<file path="config.mk">
export PLATFORM = asap7
export DESIGN_NAME = alu_seq_risc
export DESIGN_NICKNAME = d
export VERILOG_FILES = /design/src/rtl/alu_risc_pkg.sv /design/src/rtl/mul_shift_add_risc.sv /design/src/rtl/alu_seq_risc.sv
export SDC_FILE = /design/constraint.sdc
export NUM_CORES = 1
export LEC_CHECK = 0
export ABC_AREA = 1
export CAP_MARGIN = 40
export CORE_AREA = 1 1 12.7 14.1
export CORNER = BC
export CTS_CLUSTER_SIZE = 40
export DETAILED_ROUTE_END_ITERATION = 16
export DIE_AREA = 0 0 13.7 15.1
export DONT_BUFFER_PORTS = 1
export GPL_TIMING_DRIVEN = 0
export PLACE_DENSITY = 0.78
export SKIP_CTS_REPAIR_TIMING = 1
export SYNTH_ARGS = -nofsm -noshare
export SYNTH_HDL_FRONTEND = slang
export SYNTH_SLANG_ARGS = --single-unit
export TNS_END_PERCENT = 1
</file>
<file path="constraint.sdc">
# times in ps, capacitances in fF
create_clock -name clk -period 280 [get_ports clk]
set_clock_uncertainty 15 [all_clocks]
set_input_delay 14 -clock clk [delete_from_list [all_inputs] [get_ports clk]]
set_output_delay 14 -clock clk [all_outputs]
set_load 1 [all_outputs]
</file>
<file path="src/rtl/alu_risc_pkg.sv">
// alu_risc_pkg -- shared definitions for the sequential RISC ALU.
//   Opcode encodings (4-bit). RD/WR/BR/BRZ/BRO and the unused codes have no
//   entry here: they decode as NOP.
//   FSM state type for alu_seq_risc.
package alu_risc_pkg;

  localparam logic [3:0] OP_NOP = 4'b0000;
  localparam logic [3:0] OP_ADD = 4'b0001;
  localparam logic [3:0] OP_SUB = 4'b0010;
  localparam logic [3:0] OP_AND = 4'b0011;
  localparam logic [3:0] OP_NOT = 4'b0100;
  localparam logic [3:0] OP_MUL = 4'b1010;
  localparam logic [3:0] OP_OR  = 4'b1011;
  localparam logic [3:0] OP_XOR = 4'b1100;

  typedef enum logic [1:0] {
    IDLE    = 2'd0,
    MUL_RUN = 2'd1,
    DONE    = 2'd2
  } alu_state_e;

endpackage

</file>
<file path="src/rtl/mul_shift_add_risc.sv">
// mul_shift_add_risc -- unsigned shift-add multiplier, one multiplier bit per
// clock. Operands are captured on start_i; done_o is asserted during the cycle
// whose closing edge performs the final iteration, and product_o then carries
// the completed 2*WORD_SIZE product (the accumulator's next value).
//   clk_i      rising-edge clock
//   rst_ni     asynchronous active-low reset
//   start_i    capture operands and begin (only honoured while idle by caller)
//   mcand_i    multiplicand
//   mplier_i   multiplier (scanned LSB first)
//   done_o     final-iteration strobe
//   product_o  product, valid while done_o is high
// Build option: ALU_SEQ_EARLY_TERM_EN stops as soon as the remaining shifted
// multiplier is zero (at least one iteration); otherwise WORD_SIZE iterations.
module mul_shift_add_risc #(
  parameter int WORD_SIZE = 8
) (
  input  logic                   clk_i,
  input  logic                   rst_ni,
  input  logic                   start_i,
  input  logic [WORD_SIZE-1:0]   mcand_i,
  input  logic [WORD_SIZE-1:0]   mplier_i,
  output logic                   done_o,
  output logic [2*WORD_SIZE-1:0] product_o
);

  localparam int CNT_W = $clog2(WORD_SIZE);

  logic                   active_q;
  logic [2*WORD_SIZE-1:0] acc_q;
  logic [2*WORD_SIZE-1:0] acc_d;
  logic [2*WORD_SIZE-1:0] mcand_q;
  logic [WORD_SIZE-1:0]   mplier_q;
  logic [CNT_W-1:0]       cnt_q;
  logic                   last;

  assign acc_d = mplier_q[0] ? (acc_q + mcand_q) : acc_q;

`ifdef ALU_SEQ_EARLY_TERM_EN
  // Bits above the one consumed this cycle are all zero: nothing left to add.
  assign last = (mplier_q[WORD_SIZE-1:1] == '0) ||
                (cnt_q == CNT_W'(WORD_SIZE - 1));
`else
  assign last = (cnt_q == CNT_W'(WORD_SIZE - 1));
`endif

  assign done_o    = active_q && last;
  assign product_o = acc_d;

  always_ff @(posedge clk_i or negedge rst_ni) begin
    if (!rst_ni) begin
      active_q <= 1'b0;
      acc_q    <= '0;
      mcand_q  <= '0;
      mplier_q <= '0;
      cnt_q    <= '0;
    end else if (start_i) begin
      active_q <= 1'b1;
      acc_q    <= '0;
      mcand_q  <= {{WORD_SIZE{1'b0}}, mcand_i};
      mplier_q <= mplier_i;
      cnt_q    <= '0;
    end else if (active_q) begin
      acc_q    <= acc_d;
      mcand_q  <= mcand_q << 1;
      mplier_q <= mplier_q >> 1;
      cnt_q    <= cnt_q + CNT_W'(1);
      if (last) begin
        active_q <= 1'b0;
      end
    end
  end

endmodule

</file>
<file path="src/rtl/alu_seq_risc.sv">
// alu_seq_risc -- sequential RISC ALU. Single-cycle logic/arith ops and a
// multi-cycle unsigned MUL via mul_shift_add_risc.
//   clk            rising-edge clock
//   Reset_n        asynchronous active-low reset
//   start          one-cycle request; sel/data_1/data_2 sampled on that edge
//   sel            opcode
//   data_1,data_2  operands
//   busy           operation in progress (MUL_RUN or DONE); start ignored
//   done           one-cycle pulse, results valid
//   alu_out        result (MUL: low half)
//   mul_hi         MUL high half, 0 otherwise
//   zero_flag, overflow_flag, carry_flag  result flags
// Build option: ALU_SEQ_EARLY_TERM_EN (MUL early termination, latency only).
module alu_seq_risc
  import alu_risc_pkg::*;
#(
  parameter int WORD_SIZE = 8,
  parameter int OP_SIZE   = 4
) (
  input  logic                 clk,
  input  logic                 Reset_n,
  input  logic                 start,
  input  logic [OP_SIZE-1:0]   sel,
  input  logic [WORD_SIZE-1:0] data_1,
  input  logic [WORD_SIZE-1:0] data_2,
  output logic                 busy,
  output logic                 done,
  output logic [WORD_SIZE-1:0] alu_out,
  output logic [WORD_SIZE-1:0] mul_hi,
  output logic                 zero_flag,
  output logic                 overflow_flag,
  output logic                 carry_flag
);

  alu_state_e state_q, state_d;

  logic                   is_mul;
  logic                   mul_start;
  logic                   mul_done;
  logic                   res_load;
  logic [2*WORD_SIZE-1:0] product;
  logic [WORD_SIZE:0]     sum_w;
  logic [WORD_SIZE-1:0]   diff;

  logic [WORD_SIZE-1:0] alu_out_q, alu_out_d;
  logic [WORD_SIZE-1:0] mul_hi_q, mul_hi_d;
  logic                 zero_q, zero_d;
  logic                 ovf_q, ovf_d;
  logic                 carry_q, carry_d;

  assign is_mul = (sel == OP_SIZE'(OP_MUL));
  assign sum_w  = {1'b0, data_1} + {1'b0, data_2};
  assign diff   = data_2 - data_1;

  mul_shift_add_risc #(
    .WORD_SIZE(WORD_SIZE)
  ) u_mul (
    .clk_i    (clk),
    .rst_ni   (Reset_n),
    .start_i  (mul_start),
    .mcand_i  (data_1),
    .mplier_i (data_2),
    .done_o   (mul_done),
    .product_o(product)
  );

  always_comb begin
    state_d   = state_q;
    mul_start = 1'b0;
    res_load  = 1'b0;
    case (state_q)
      IDLE: begin
        if (start) begin
          mul_start = is_mul;
          res_load  = !is_mul;
          state_d   = is_mul ? MUL_RUN : DONE;
        end
      end
      MUL_RUN: begin
        if (mul_done) begin
          res_load = 1'b1;
          state_d  = DONE;
        end
      end
      DONE:    state_d = IDLE;
      default: state_d = IDLE;
    endcase
  end

  // Non-MUL results are computed straight from the inputs on the start edge,
  // so the result registers double as the operand/opcode capture.
  always_comb begin
    alu_out_d = '0;
    mul_hi_d  = '0;
    zero_d    = 1'b0;
    ovf_d     = 1'b0;
    carry_d   = 1'b0;
    if (state_q == MUL_RUN) begin
      alu_out_d = product[WORD_SIZE-1:0];
      mul_hi_d  = product[2*WORD_SIZE-1:WORD_SIZE];
      zero_d    = (product == '0);
      ovf_d     = (product[2*WORD_SIZE-1:WORD_SIZE] != '0);
    end else begin
      case (sel)
        OP_SIZE'(OP_ADD): begin
          alu_out_d = sum_w[WORD_SIZE-1:0];
          carry_d   = sum_w[WORD_SIZE];
          ovf_d     = (data_1[WORD_SIZE-1] == data_2[WORD_SIZE-1]) &&
                      (sum_w[WORD_SIZE-1] != data_1[WORD_SIZE-1]);
        end
        OP_SIZE'(OP_SUB): begin
          alu_out_d = diff;
          carry_d   = (data_1 > data_2);
          ovf_d     = (data_1[WORD_SIZE-1] != data_2[WORD_SIZE-1]) &&
                      (diff[WORD_SIZE-1] != data_2[WORD_SIZE-1]);
        end
        OP_SIZE'(OP_AND): alu_out_d = data_1 & data_2;
        OP_SIZE'(OP_NOT): alu_out_d = ~data_2;
        OP_SIZE'(OP_OR):  alu_out_d = data_1 | data_2;
        OP_SIZE'(OP_XOR): alu_out_d = data_1 ^ data_2;
        default:          alu_out_d = '0;
      endcase
      zero_d = (alu_out_d == '0);
    end
  end

  always_ff @(posedge clk or negedge Reset_n) begin
    if (!Reset_n) begin
      state_q   <= IDLE;
      alu_out_q <= '0;
      mul_hi_q  <= '0;
      zero_q    <= 1'b0;
      ovf_q     <= 1'b0;
      carry_q   <= 1'b0;
    end else begin
      state_q <= state_d;
      if (res_load) begin
        alu_out_q <= alu_out_d;
        mul_hi_q  <= mul_hi_d;
        zero_q    <= zero_d;
        ovf_q     <= ovf_d;
        carry_q   <= carry_d;
      end
    end
  end

  assign busy          = (state_q != IDLE);
  assign done          = (state_q == DONE);
  assign alu_out       = alu_out_q;
  assign mul_hi        = mul_hi_q;
  assign zero_flag     = zero_q;
  assign overflow_flag = ovf_q;
  assign carry_flag    = carry_q;

endmodule

</file>
# Word level (Yosys, flattened, before mapping)

Index checks and enable logic that the tools add are counted.

Output and inout port bits: 21
Register bits: 65
Logic and storage cells: 77
Input bits: 23

Magnitude comparators: 1
Equality and inequality tests: 16
Reductions and logical operators: 11
Add/sub/neg operators: 4
Bitwise operators: 4
Muxes and demuxes: 30

Operator list:

| cell                                                             | number |
|---|---|
| 16-bit 2-to-1 mux                                                | 5 |
| 8-bit case mux with 6 select lines                               | 1 |
| 8-bit 2-to-1 mux                                                 | 5 |
| 16-bit adder                                                     | 1 |
| 16-bit logical NOT                                               | 1 |
| 4-bit == test (second input constant)                            | 3 |
| 1-bit 2-to-1 mux                                                 | 10 |
| 8-bit by 8-bit adder with 9-bit output                           | 1 |
| 8-bit AND                                                        | 1 |
| 4-bit by 2-bit == test with 1-bit output (second input constant) | 2 |
| 8-bit greater-than comparator                                    | 1 |
| 8-bit logical NOT                                                | 1 |
| 8-bit inverter                                                   | 1 |
| 8-bit bitwise OR                                                 | 1 |
| 8-bit nonzero test                                               | 1 |
| 8-bit subtractor                                                 | 1 |
| 8-bit bitwise XOR                                                | 1 |
| 2-bit 2-to-1 mux                                                 | 3 |
| 3-bit 2-to-1 mux                                                 | 2 |
| 1-bit case mux with 2 select lines                               | 3 |
| 4-bit by 1-bit == test with 1-bit output (second input constant) | 1 |
| 4-bit by 3-bit == test with 1-bit output (second input constant) | 1 |
| 2-bit != test (second input constant)                            | 2 |
| 2-bit case mux with 2 select lines                               | 1 |
| 11 further kinds                                                 | 16 |

# Logic depth before layout (Yosys ltp)

Gate-level depths: netlist of run 1.

Depth in word-level cells: 5
Mapped depth: 17
Depth with buffers taken out: 17

# By module

A second synthesis of run 1 with hierarchy kept.

Cell total of the unflattened synthesis: 779
Area total of the unflattened synthesis: 95.062 sq um

By module, submodules not included:

| module             | cells an instance | sequential area each (sq um) | area an instance (sq um) | times used |
|---|---|---|---|---|
| mul_shift_add_risc | 428               | 16.680                       | 55.506                   | 1 |
| alu_seq_risc       | 351               | 7.961                        | 39.556                   | 1 |

# Worst setup path after synthesis of run 1

OpenSTA, ideal clock, no wires.

Path type: in2reg
Start point: in data_2[2]
End point: reg zero_q, in the netlist zero_flag
Path slack: -15.1 ps
Arrival: 265.0 ps
Library setup time: 15.1 ps
Buffers on the path: 1
Data required time: 249.9 ps
Stages on the path: 16
Path through: BUFx2 INVx1 OR2x2 AND2x2 OA21x2 NOR2x1 OA21x2 FAx1 INVx1 AND2x2 OR4x1 AOI21x1 NAND3x1 NOR2x1 AOI21x1 AOI21x1

Longest elaborated chain between the ends: 5
Elaborated cells between the ends (all ways): 10
Those cells by class: 2 x add/sub; 3 x mux; 4 x bitwise; 1 x reduce/logical

RTL lines:

| item                                     | RTL line            | text |
|---|---|---|
| start: declaration                       | alu_seq_risc.sv:25  | `input logic [WORD_SIZE-1:0] data_2,` |
| 8-bit subtractor (tied with other cells) | alu_seq_risc.sv:53  | `assign diff = data_2 - data_1;` |
| 8-bit case mux with 6 select lines *     | alu_seq_risc.sv:104 | `case (sel)` |
| 8-bit 2-to-1 mux *                       | alu_seq_risc.sv:98  | `if (state_q == MUL_RUN) begin` |
| 8-bit logical NOT *                      | alu_seq_risc.sv:123 | `zero_d = (alu_out_d == '0);` |
| 1-bit 2-to-1 mux *                       | alu_seq_risc.sv:98  |  |
| end signal: assignment                   | alu_seq_risc.sv:140 | `zero_q <= zero_d;` |
| end: declaration                         | alu_seq_risc.sv:47  | `logic zero_q, zero_d;` |

Mark *: on every way between the ends. The rest lies on a longest branch, timed or not. The select of a mux whose other input is x is not followed.
A chain may end at the register's enable or synchronous reset.

# Worst setup path in the final report of run 1

Start point: reg u_mul.mcand_q[0]
End point: reg ovf_q, in the netlist overflow_flag

Longest elaborated chain between the ends: 4

RTL lines:

| item                     | RTL line                 | text |
|---|---|---|
| start: declaration       | mul_shift_add_risc.sv:31 | `logic [2*WORD_SIZE-1:0] mcand_q;` |
| start signal: assignment | mul_shift_add_risc.sv:59 | `mcand_q <= {{WORD_SIZE{1'b0}}, mcand_i};` |
| start signal: assignment | mul_shift_add_risc.sv:64 | `mcand_q <= mcand_q << 1;` |
| 16-bit adder             | mul_shift_add_risc.sv:36 | `assign acc_d = mplier_q[0] ? (acc_q + mcand_q) : acc_q;` |
| 16-bit 2-to-1 mux        | mul_shift_add_risc.sv:36 |  |
| 8-bit nonzero test       | alu_seq_risc.sv:102      | `ovf_d = (product[2*WORD_SIZE-1:WORD_SIZE] != '0);` |
| 1-bit 2-to-1 mux         | alu_seq_risc.sv:98       |  |
| end signal: assignment   | alu_seq_risc.sv:141      | `ovf_q <= ovf_d;` |
| end: declaration         | alu_seq_risc.sv:48       | `logic ovf_q, ovf_d;` |

No other way between the ends.

==> key figures, run 1 <==
Logic synthesis
  – Area fraction of the dominant cell type after synthesis: 28.7%
  – Mapped Area: 85.8 um2
  – Synthesis-stage register bit count: 65
  – Syn. warnings: 1
  – Top-count cell post-synth: INVx1
  – Cell taking the most area after synthesis: DFFASRHQNx1
  – Synth top area cells: DFFASRHQNx1, NOR2x1, NAND2x1, OAI21x1, INVx1
  – Mapped Cells: 689
  – Synth unique cells: 39
  – Syn_area_per_cell: 0.125 um2
  – Synth Flop Type: DFFASRHQNx1
  – Async SR Flop Fraction: 100%
  – Post-synth top cells: INVx1, NOR2x1, NAND2x1, DFFASRHQNx1, OAI21x1
  – Sequential share of the synthesized area: 28.7%

Routing
  – Routed M2 length: 562 um
  – Vias: 6438
  – M4 WL post-DR: 207 um
  – WL M3: 1.01 mm
  – WL/cell: 1.96 um
  – Vias per inst: 6.83
  – DRT iter0 DRCs: 82
  – Router iterations before antenna repair: 4
  – Remaining DRCs: 0
  – Antenna-violating nets left: 0
  – Uppermost layer routed: M5
  – WL final: 1.85 mm

Finish
  – Final Core Density: 65.5%
  – Antenna fix cells: 0
  – NumNets Final: 871
  – Layout overhead on the synthesized area: 15.4%
  – Sequential cell area: 24.6 um2
  – Layout Cells excl Fill: 943
  – Area of the multi-input gates: 52.8 um2
  – Share of post-route cells with drive strength above 1: 26.0%
  – # fillers: 763

Placement
  – Inst Count DP: 849
  – HPWL Detailed: 1.44 mm
  – Port bufs: 0
  – Gp weighted congestion: 0.543

GRT
  – Total track usage: 10.5%
  – GRT overflow: 0
  – First-pass GRT wire length: 2.80 mm
  – Number of global-route vias before repair: 5811
  – Largest net degree at the start of global routing: 66

Critical path
  – Reg2Reg Setup Slack: -5 ps
  – Worst reg-to-reg path cell count: 13
  – CP top delay family: simple AND/OR/NAND/NOR gates
  – Crit path max fanout: 4
  – Critical-path cell list: NOR2x1, FAx1, INVx1, NAND3x1, NOR2x1, NOR2x2, OAI21x1, OAI21x1, OAI21x1, NAND2x1, NOR2x1, AO21x1, NAND2x1
  – CP required: 300 ps
  – RR Endpoint: overflow_flag
  – Setup crit start kind: flop
  – Buf/Inv on CP: 1
  – Endpoint class of the critical path: flop
  – R2R Path Start: u_mul.mcand_q[0]
  – Slowest stage delay, CP: 54 ps
  – Worst EP arrival: 304 ps
  – Slowest-stage cell, CP: DFFASRHQNx1
  – Crit Path Class: flop to flop

Floorplanning
  – Core Area: 151 um2
  – Width of the die: 13.7 um
  – Die height: 15.1 um
  – Die area: 207 um2
  – Initial core utilization: 56.8%
  – # IOs: 44
  – Row Count: 48

Clock tree
  – CTS tree: done
  – CTS Buffer Depth: 2
  – Root Driver: BUFx4
  – Clk sinks: 65
  – H-tree Lvls: 3
  – Clock latency on the worst-skew pair: 48 ps
  – Cts bufs inserted: 9
  – Worst-path clk slew: 18 ps

Pwr
  – Peak supply drop: 4.65 mV
  – Pwr dens: 19700 nW/um2
  – Leak: 55.0 nW

Run status
  – Failing checks: negative hold slack, negative setup slack
  – Status: complete, but fails checks

Hold path
  – Hold Crit Start: data_1[3]
  – Hold Crit Depth: 7
  – Hold endpoint: alu_out[3]
  – Worst min-delay path category: input pin to flop

Flow run
  – Max cap viols: 0

Timing
  – Slew Viols, Final: 0
  – Final worst slack: -4.90 ps
  – Post-layout minimum cycle time: 285 ps
  – Worst slew margin: 22.7%
  – Hold Slack: -2.36 ps
  – Setup violators final: 2
  – Crit share post-route: 102%
  – Fmax: 3510 MHz
  – Final hold vios: 5
  – RSZ-0062 raised after global routing: yes
  – Slew @ Worst Pin: 247 ps
-- cell usage in the layout, fill, tap and decap left out, types with 6 or more instances in the layout --
cell,Yosys,routed
AND3x1,22,22
BUFx2,19,81
BUFx4,1,10
OAI22x1,31,31
AO221x1,17,17
AND2x2,22,22
AOI21x1,32,32
INVx3,0,6
OAI21x1,49,49
NOR2x1,91,90
INVx1,108,104
AO32x1,6,6
FAx1,6,6
NAND2x1,80,80
XNOR2x2,11,11
NAND3x1,11,11
DFFASRHQNx1,65,65
OA21x2,7,7
AO22x1,12,12
AO21x1,20,20
TIEHIx1,1,65
BUFx3,14,30
XOR2x2,25,25
-- cell type report --
class	count	area share, %
clock inverters	6	0.500
clock buffers	10	1.10
well taps	96	2.83
flip-flops and latches	65	24.9
tie cells	65	2.87
multi-input cells	472	53.3
repair buffers	78	5.96
plain buffers	41	3.64
inverters	110	4.97
-- sequential cells by signal, indices dropped and copies added, names as in the netlist --
signal	cells
overflow_flag	1
u_mul.acc_q	16
u_mul.active_q	1
alu_out	8
u_mul.cnt_q	3
zero_flag	1
mul_hi	8
u_mul.mplier_q	8
u_mul.mcand_q	16
carry_flag	1
state_q	2
-- tightest hold or removal path: cells and delay by family --
| family | cells | cell delay [ps] |
|---|---|---|
| AO/OA/AOI/OAI | 3 | 32 |
| AND/OR/NAND/NOR | 2 | 13 |
| buffers and inverters | 2 | 13 |
-- stage by stage --
stage / instance area, um2 / total power, mW / setup WS, ps / TNS, ps
5_1_grt: 99.1 / 2.01 / -10.8 / -18.3
2_1_floorplan: 88.8 / 1.51 / -1.43 / -1.43
3_3_place_gp: 91.6 / 1.60 / -19.3 / -38.4
3_5_place_dp: 91.6 / 1.61 / -24.4 / -50.5
6_report: 99.1 / 1.95 / -4.90 / -6.80
4_1_cts: 93.2 / 1.85 / -26.5 / -48.8
-- per-layer routing --
metal	vias up	global-route usage, %
M2	3484	21.0
M5	0	3.38
M1	2469	-
M6	0	0
M4	60	2.73
M3	425	23.5
M7	-	0
-- cell families (layout without fill, tap and decap cells) --
family / Yosys count / in the layout / share of synthesized area [%]
fa+ha+maj: 7 / 7 / 1.58
buf+inv: 151 / 245 / 9.82
compound gates: 181 / 181 / 25.9
flops: 65 / 65 / 28.7
xor+xnor: 39 / 39 / 7.34
simple gates: 245 / 245 / 26.6
other cells: 1 / 65 / 0.0510
-- worst max-delay path by stage --
stage                          start             to  slack, ps  cells after the start
global placement           data_2[1]      zero_flag        -19                     16
finish              u_mul.mcand_q[0]  overflow_flag         -5                     13
detailed placement  u_mul.mcand_q[0]  overflow_flag        -24                     13
floorplan                  data_2[2]      zero_flag         -1                     16
CTS                 u_mul.mcand_q[0]  overflow_flag        -26                     13
global route        u_mul.mcand_q[0]  overflow_flag        -11                     13
-- report_power, final --
| part | internal [mW] | switching, mW |
|---|---|---|
| registers | 0.403 | 0.0724 |
| logic | 0.520 | 0.706 |
| clock network | 0.106 | 0.140 |
(Power assumes the default switching activity.)
==> inputs of run 2 (changes only) <==
ABC_AREA = not set   (was 1)
CORE_AREA = 1 1 12.3 13.6   (was 1 1 12.7 14.1)
DIE_AREA = 0 0 13.3 14.6   (was 0 0 13.7 15.1)
PLACE_DENSITY = 0.77   (was 0.78)
clock period = 316 ps   (was 280 ps; I/O delays follow)
==> key figures, run 2 <==
Logic synthesis
  – Synth top area cells: DFFASRHQNx1, AO21x1, NAND2x1, OA211x2, XNOR2x2 (was DFFASRHQNx1, NOR2x1, NAND2x1, OAI21x1, INVx1)
  – Async SR Flop Fraction: 100% (unchanged)
  – Syn. warnings: 1 (unchanged)
  – Sequential share of the synthesized area: 30.0% (was 28.7%)
  – Syn_area_per_cell: 0.129 um2 (was 0.125 um2)
  – Post-synth top cells: INVx1, DFFASRHQNx1, AO21x1, BUFx2, NAND2x1 (was INVx1, NOR2x1, NAND2x1, DFFASRHQNx1, OAI21x1)
  – Synth Flop Type: DFFASRHQNx1 (unchanged)
  – Cell taking the most area after synthesis: DFFASRHQNx1 (unchanged)
  – Mapped Area: 82.2 um2 (was 85.8 um2)
  – Synth unique cells: 45 (was 39)
  – Top-count cell post-synth: INVx1 (unchanged)
  – Mapped Cells: 635 (was 689)
  – Area fraction of the dominant cell type after synthesis: 30.0% (was 28.7%)
  – Synthesis-stage register bit count: 65 (unchanged)

Clock tree
  – Clock latency on the worst-skew pair: 49 ps (was 48 ps)
  – CTS Buffer Depth: 2 (unchanged)
  – Worst-path clk slew: 19 ps (was 18 ps)
  – Clk sinks: 65 (unchanged)
  – Cts bufs inserted: 9 (unchanged)
  – CTS tree: done (unchanged)
  – Root Driver: BUFx4 (unchanged)
  – H-tree Lvls: 3 (unchanged)

Finish
  – # fillers: 756 (was 763)
  – Commonest cells after routing, fill and taps aside: BUFx2, INVx1, DFFASRHQNx1, TIEHIx1, AO21x1 (was INVx1, NOR2x1, BUFx2)
  – Layout Cells excl Fill: 879 (was 943)
  – Share of post-route cells with drive strength above 1: 41.4% (was 26.0%)
  – Layout overhead on the synthesized area: 15.3% (was 15.4%)
  – Fin area: 94.8 um2 (was 99.1 um2)
  – Antenna fix cells: 0 (unchanged)
  – Biggest regs: u_mul.acc_q (16), u_mul.mcand_q (16) (unchanged)
  – NumNets Final: 811 (was 871)
  – Final Core Density: 67.9% (was 65.5%)
  – Commonest non-fill, non-tap cell in the layout: BUFx2 (was INVx1)

Timing
  – Fmax: 2940 MHz (was 3510 MHz)
  – Hold Slack: -6.51 ps (was -2.36 ps)
  – Post-layout minimum cycle time: 340 ps (was 285 ps)
  – Worst slew margin: 16.7% (was 22.7%)
  – Crit share post-route: 108% (was 102%)
  – Setup violators final: 3 (was 2)
  – Final worst slack: -23.9 ps (was -4.90 ps)
  – Slew Viols, Final: 0 (unchanged)
  – Final hold vios: 13 (was 5)
  – Slew @ Worst Pin: 267 ps (was 247 ps)
  – RSZ-0062 raised after global routing: yes (unchanged)

Floorplanning
  – # IOs: 44 (unchanged)
  – Core Area: 140 um2 (was 151 um2)
  – Width of the die: 13.3 um (was 13.7 um)
  – Initial core utilization: 58.9% (was 56.8%)
  – Die area: 194 um2 (was 207 um2)
  – Die height: 14.6 um (was 15.1 um)
  – Row Count: 46 (was 48)

Critical path
  – Crit path max fanout: 4 (unchanged)
  – Slowest-stage cell, CP: DFFASRHQNx1 (unchanged)
  – Setup crit start kind: flop (unchanged)
  – Worst EP arrival: 361 ps (was 304 ps)
  – CP required: 337 ps (was 300 ps)
  – Reg2Reg Setup Slack: -24 ps (was -5 ps)
  – Crit-path most repeated cell: XNOR2x2
  – Slowest stage delay, CP: 54 ps (about the same)
  – Critical-path cell list: NOR2x1, FAx1, MAJx2, OA211x2, BUFx3, OA31x2, XNOR2x2, AND2x2, XNOR2x2, AND5x2, AND4x1, AO21x2 (was NOR2x1, FAx1, INVx1, NAND3x1, NOR2x1, NOR2x2, OAI21x1, OAI21x1, OAI21x1, NAND2x1, NOR2x1, AO21x1, NAND2x1)
  – Endpoint class of the critical path: flop (unchanged)
  – Crit Path Class: flop to flop (unchanged)

Placement
  – Gp weighted congestion: 0.595 (was 0.543)
  – Port bufs: 0 (unchanged)
  – HPWL Detailed: 1.38 mm (was 1.44 mm)
  – DP Area: 87.7 um2 (was 91.6 um2)
  – Inst Count DP: 791 (was 849)

Routing
  – Router iterations before antenna repair: 4 (unchanged)
  – Remaining DRCs: 0 (unchanged)
  – Vias: 6554 (was 6438)
  – WL/cell: 2.18 um (was 1.96 um)
  – DRT iter0 DRCs: 200 (was 82)
  – Vias per inst: 7.46 (was 6.83)
  – WL final: 1.92 mm (was 1.85 mm)
  – Antenna-violating nets left: 0 (unchanged)

Hold path
  – Worst min-delay path category: input pin to async pin (was input pin to flop)

Pwr
  – Power Total: 2.77 mW (was 1.95 mW)
  – Pwr dens: 29200 nW/um2 (was 19700 nW/um2)
  – Peak supply drop: 16.4 mV (was 4.65 mV)
  – Leak: 53.2 nW (was 55.0 nW)

Run status
  – Failing checks: negative hold slack, negative setup slack (unchanged)
  – Status: complete, but fails checks (unchanged)

GRT
  – Total track usage: 11.7% (was 10.5%)
  – GRT overflow: 0 (unchanged)
  – Number of global-route vias before repair: 5729 (was 5811)
  – First-pass GRT wire length: 2.88 mm (was 2.80 mm)
  – Largest net degree at the start of global routing: 66 (unchanged)

Flow run
  – Max cap viols: 0 (unchanged)
run 2: cell types whose count changed after synthesis, moves of 22 or more:
| cell | before | now |
|---|---|---|
| OA211x2 | 0 | 31 |
| BUFx2 | 19 | 46 |
| NOR2x1 | 91 | 28 |
| MAJx2 | 1 | 23 |
| NAND2x1 | 80 | 46 |
| INVx1 | 108 | 75 |
| AO21x1 | 20 | 53 |
| AOI21x1 | 32 | 8 |
| OAI21x1 | 49 | 17 |
run 2: worst paths after layout:
| path | startpoint | to | cells past startpoint |
|---|---|---|---|
| max in group asynchronous | Reset_n | u_mul.mcand_q[9] | 2 |
| worst min-delay path | Reset_n | u_mul.mplier_q[4] | 2 |
| worst max-delay path | u_mul.acc_q[0] | zero_flag | 12 |
| min in group clk | data_2[6] | alu_out[7] | 4 |
| worst max register to register | u_mul.acc_q[0] | zero_flag | 12 |
| worst min register to register | alu_out[0] | alu_out[0] | 1 |
run 2: per-layer routing:
layer	vias to the layer above	wire [um]	global-route usage, %
M3	462	1060	26.9
M5	2	51	2.79
M6	0	3	0
M4	63	166	2.18
M7	-	0	0
M2	3620	638	24.6
M1	2407	-	-
run 2: where the power goes:
part	internal [mW]	switching, mW
sequential	0.438	0.106
combinational	1.05	0.959
clock	0.0831	0.135
run 2: cells by family (layout without fill, tap and decap cells):
kind of cell             after synthesis  in the layout  synth area share (%)
flip-flops                            65             65                  30.0
buffers and inverters                126            214                  8.74
other                                  1             65                0.0532
XOR/XNOR                              43             43                  8.39
AO/OA/AOI/OAI                        189            189                  27.3
adder cells (fa/ha/maj)               29             29                  5.16
AND/OR/NAND/NOR                      182            182                  20.4
run 2: worst max-delay path: cells and delay by family, from the launching register on:
family,cells,cell delay (ps)
buffers and inverters,1,14
XOR/XNOR,2,51
AO/OA/AOI/OAI,3,58
flip-flops,1,54
adder cells (fa/ha/maj),2,48
AND/OR/NAND/NOR,4,85
run 2: area by class of cell:
type	instances	area [um2]	share of cell area [%]
buffer	51	3.92	4.14
clock buffer	9	0.919	0.969
clock inverter	7	0.642	0.677
inverter	75	3.28	3.46
multi-input combinational	443	50.3	53.1
sequential	65	24.6	26.0
tap	92	2.68	2.83
tie	65	2.84	3.00
timing repair buffer	72	5.48	5.79
run 2: stage by stage:
stage                     setup TNS, ps  setup WS (ps)
after CTS                         -91.6          -47.1
after floorplan                   -30.7          -24.0
after global routing              -70.2          -28.8
after detailed placement          -76.4          -42.6
after global placement            -64.4          -39.7
final                             -49.5          -23.9
==> inputs of run 3 (changes only) <==
CORE_AREA = 1 1 12.8 14.2   (was 1 1 12.3 13.6)
DIE_AREA = 0 0 13.8 15.2   (was 0 0 13.3 14.6)
PLACE_DENSITY = 0.72   (was 0.77)
SETUP_SLACK_MARGIN = 20.0   (was not set)
==> key figures, run 3 (same netlist as run 2, synthesis figures left out) <==
Critical path
  – CP required: 335 ps (was 337 ps)
  – Buf/Inv on CP: 1 (unchanged)
  – Critical-path cell list: NOR2x2, FAx1, MAJx2, OA211x2, BUFx3, OA31x2, XNOR2x2, AND2x2, XNOR2x2, AND5x2, AND4x1, AO21x2 (was NOR2x1, FAx1, MAJx2, OA211x2, BUFx3, OA31x2, XNOR2x2, AND2x2, XNOR2x2, AND5x2, AND4x1, AO21x2)
  – Crit path max fanout: 5 (was 4)
  – Endpoint class of the critical path: flop (unchanged)
  – Slowest-stage cell, CP: DFFASRHQNx1 (unchanged)
  – Setup crit start kind: flop (unchanged)
  – Crit Path Class: flop to flop (unchanged)
  – Worst EP arrival: 362 ps (was 361 ps)
  – Crit-path most repeated cell: XNOR2x2 (unchanged)
  – Slowest stage delay, CP: 58 ps (was 54 ps)
  – CP top delay family: simple AND/OR/NAND/NOR gates (unchanged)

Routing
  – Remaining DRCs: 0 (unchanged)
  – Router iterations before antenna repair: 4 (unchanged)
  – Routed M2 length: 612 um (was 638 um)
  – M4 WL post-DR: 152 um (was 166 um)
  – DRT iter0 DRCs: 111 (was 200)
  – WL M3: 1.06 mm (about the same)
  – Vias per inst: 7.35 (was 7.46)
  – Antenna-violating nets left: 0 (unchanged)
  – WL final: 1.86 mm (was 1.92 mm)
  – WL/cell: 2.12 um (was 2.18 um)
  – Vias: 6456 (was 6554)

Timing
  – Slew @ Worst Pin: 259 ps (was 267 ps)
  – Worst slew margin: 18.9% (was 16.7%)
  – Final worst slack: -26.2 ps (was -23.9 ps)
  – Hold Slack: 0.452 ps (was -6.51 ps)
  – RSZ-0062 raised after global routing: yes (unchanged)
  – Post-layout minimum cycle time: 342 ps (was 340 ps)
  – Final hold vios: 0 (was 13)
  – Fmax: 2920 MHz (was 2940 MHz)
  – Slew Viols, Final: 0 (unchanged)
  – Crit share post-route: 108% (about the same)
  – Setup violators final: 3 (unchanged)
  – Total Neg Setup Slack: -54.3 ps (was -49.5 ps)

Floorplanning
  – Core Area: 153 um2 (was 140 um2)
  – Width of the die: 13.8 um (was 13.3 um)
  – Initial core utilization: 53.9% (was 58.9%)
  – Row Count: 48 (was 46)
  – # IOs: 44 (unchanged)
  – Die height: 15.2 um (was 14.6 um)
  – Die area: 210 um2 (was 194 um2)

Run status
  – Status: complete, but fails checks (unchanged)
  – Failing checks: negative setup slack (was negative hold slack, negative setup slack)

GRT
  – Number of global-route vias before repair: 5655 (was 5729)
  – GRT overflow: 0 (unchanged)
  – First-pass GRT wire length: 2.83 mm (was 2.88 mm)
  – Largest net degree at the start of global routing: 66 (unchanged)
  – Total track usage: 10.6% (was 11.7%)

Clock tree
  – CTS tree: done (unchanged)
  – Root Driver: BUFx4 (unchanged)
  – H-tree Lvls: 3 (unchanged)
  – Worst-path clk slew: 19 ps (about the same)
  – Clock latency on the worst-skew pair: 48 ps (was 49 ps)
  – Clk sinks: 65 (unchanged)
  – CTS Buffer Depth: 2 (unchanged)
  – Cts bufs inserted: 9 (unchanged)

Pwr
  – Leak: 53.1 nW (was 53.2 nW)
  – Clock share of power: 8.7% (was 7.9%)
  – Seq pwr share: 19.7% (was 19.6%)
  – Internal power: 1.59 mW (was 1.57 mW)
  – Combinational share of power: 71.6% (was 72.5%)
  – Switching Share: 42.7% (was 43.3%)
  – Pwr dens: 29200 nW/um2 (about the same)
  – Peak supply drop: 6.92 mV (was 16.4 mV)
  – Switching power: 1.18 mW (was 1.20 mW)

Finish
  – Fin area: 94.8 um2 (about the same)
  – Biggest regs: u_mul.acc_q (16), u_mul.mcand_q (16) (unchanged)
  – Layout overhead on the synthesized area: 15.3% (about the same)
  – Area of the multi-input gates: 50.4 um2 (was 50.3 um2)
  – # fillers: 829 (was 756)
  – NumNets Final: 806 (was 811)
  – Commonest cells after routing, fill and taps aside: BUFx2, INVx1, DFFASRHQNx1, TIEHIx1, AO21x1 (unchanged)
  – Commonest non-fill, non-tap cell in the layout: BUFx2 (unchanged)
  – Sequential cell area: 24.6 um2 (unchanged)
  – Antenna fix cells: 0 (unchanged)
  – Share of post-route cells with drive strength above 1: 41.3% (was 41.4%)

Hold path
  – Worst min-delay path category: input pin to flop (was input pin to async pin)

Placement
  – Gp weighted congestion: 0.593 (was 0.595)
  – DP Area: 87.8 um2 (was 87.7 um2)
  – Port bufs: 0 (unchanged)
  – HPWL Detailed: 1.40 mm (was 1.38 mm)

Flow run
  – Max cap viols: 0 (unchanged)
-- run 3: cell types whose count changed in the layout (fill, tap and decap cells not counted) --
cell / delta
NOR2x1: -1
INVx3: +1
INVx2: +1
BUFx12: +1
BUFx2: -1
BUFx8: +2
INVx5: -1
NOR2x2: +1
BUFx3: -5
INVx1: -1
INVx4: -2
-- run 3: worst register-to-register path: cells and delay by family, from the launching register on --
family | cells | stage delay [ps]
compound gates | 3 | 58
flops | 1 | 58
buf+inv | 1 | 15
fa+ha+maj | 2 | 48
simple gates | 4 | 86
xor+xnor | 2 | 50
-- run 3: per-stage QoR --
stage / utilization [%] / power, mW / setup slack [ps] / std cells
CTS: 58.7 / 2.63 / -46.5 / 811
floorplan: - / 2.20 / -24.0 / 699
global placement: 57.6 / 2.37 / -41.8 / 795
global route: 62.1 / 2.85 / -33.5 / 878
detailed placement: 57.6 / 2.39 / -43.2 / 795
finish: 62.1 / 2.77 / -26.2 / 878
-- run 3: power by group through the flow --
stage / registers (mW) / logic (mW) / clock network (mW)
global route: 0.552 / 2.04 / 0.249
global placement: 0.549 / 1.82 / 0
floorplan: 0.537 / 1.66 / 0
finish: 0.545 / 1.98 / 0.240
detailed placement: 0.552 / 1.83 / 0
CTS: 0.543 / 1.84 / 0.241
-- run 3: worst paths after layout --
kind / slack (ps) / cells after the start / startpoint / to
hold / removal: 0.5 / 4 / sel[0] / state_q[0]
min in group asynchronous: 7 / 3 / Reset_n / u_mul.acc_q[5]
hold reg to reg: 24 / 1 / alu_out[0] / alu_out[0]
max in group asynchronous: 208 / 3 / Reset_n / u_mul.mcand_q[4]
setup / recovery: -26 / 12 / u_mul.acc_q[0] / zero_flag
setup reg to reg: -26 / 12 / u_mul.acc_q[0] / zero_flag
-- run 3: metal layers --
| layer | global-route usage [%] | share of wire (%) | vias to the layer above |
|---|---|---|---|
| M6 | 0 | 0 | 0 |
| M5 | 2.18 | 2.0 | 0 |
| M4 | 2.30 | 8.2 | 46 |
| M7 | 0 | 0 | - |
| M3 | 25.4 | 57 | 393 |
| M1 | - | - | 2397 |
| M2 | 20.9 | 33 | 3620 |
-- run 3: area by class of cell --
class	count	share of cell area, %
multi-input combinational	443	53.2
sequential	65	26.0
timing repair buffer	67	5.43
buffer	51	4.14
inverter	75	3.48
tie	65	3.00
tap	96	2.95
clock buffer	11	1.40
clock inverter	5	0.461
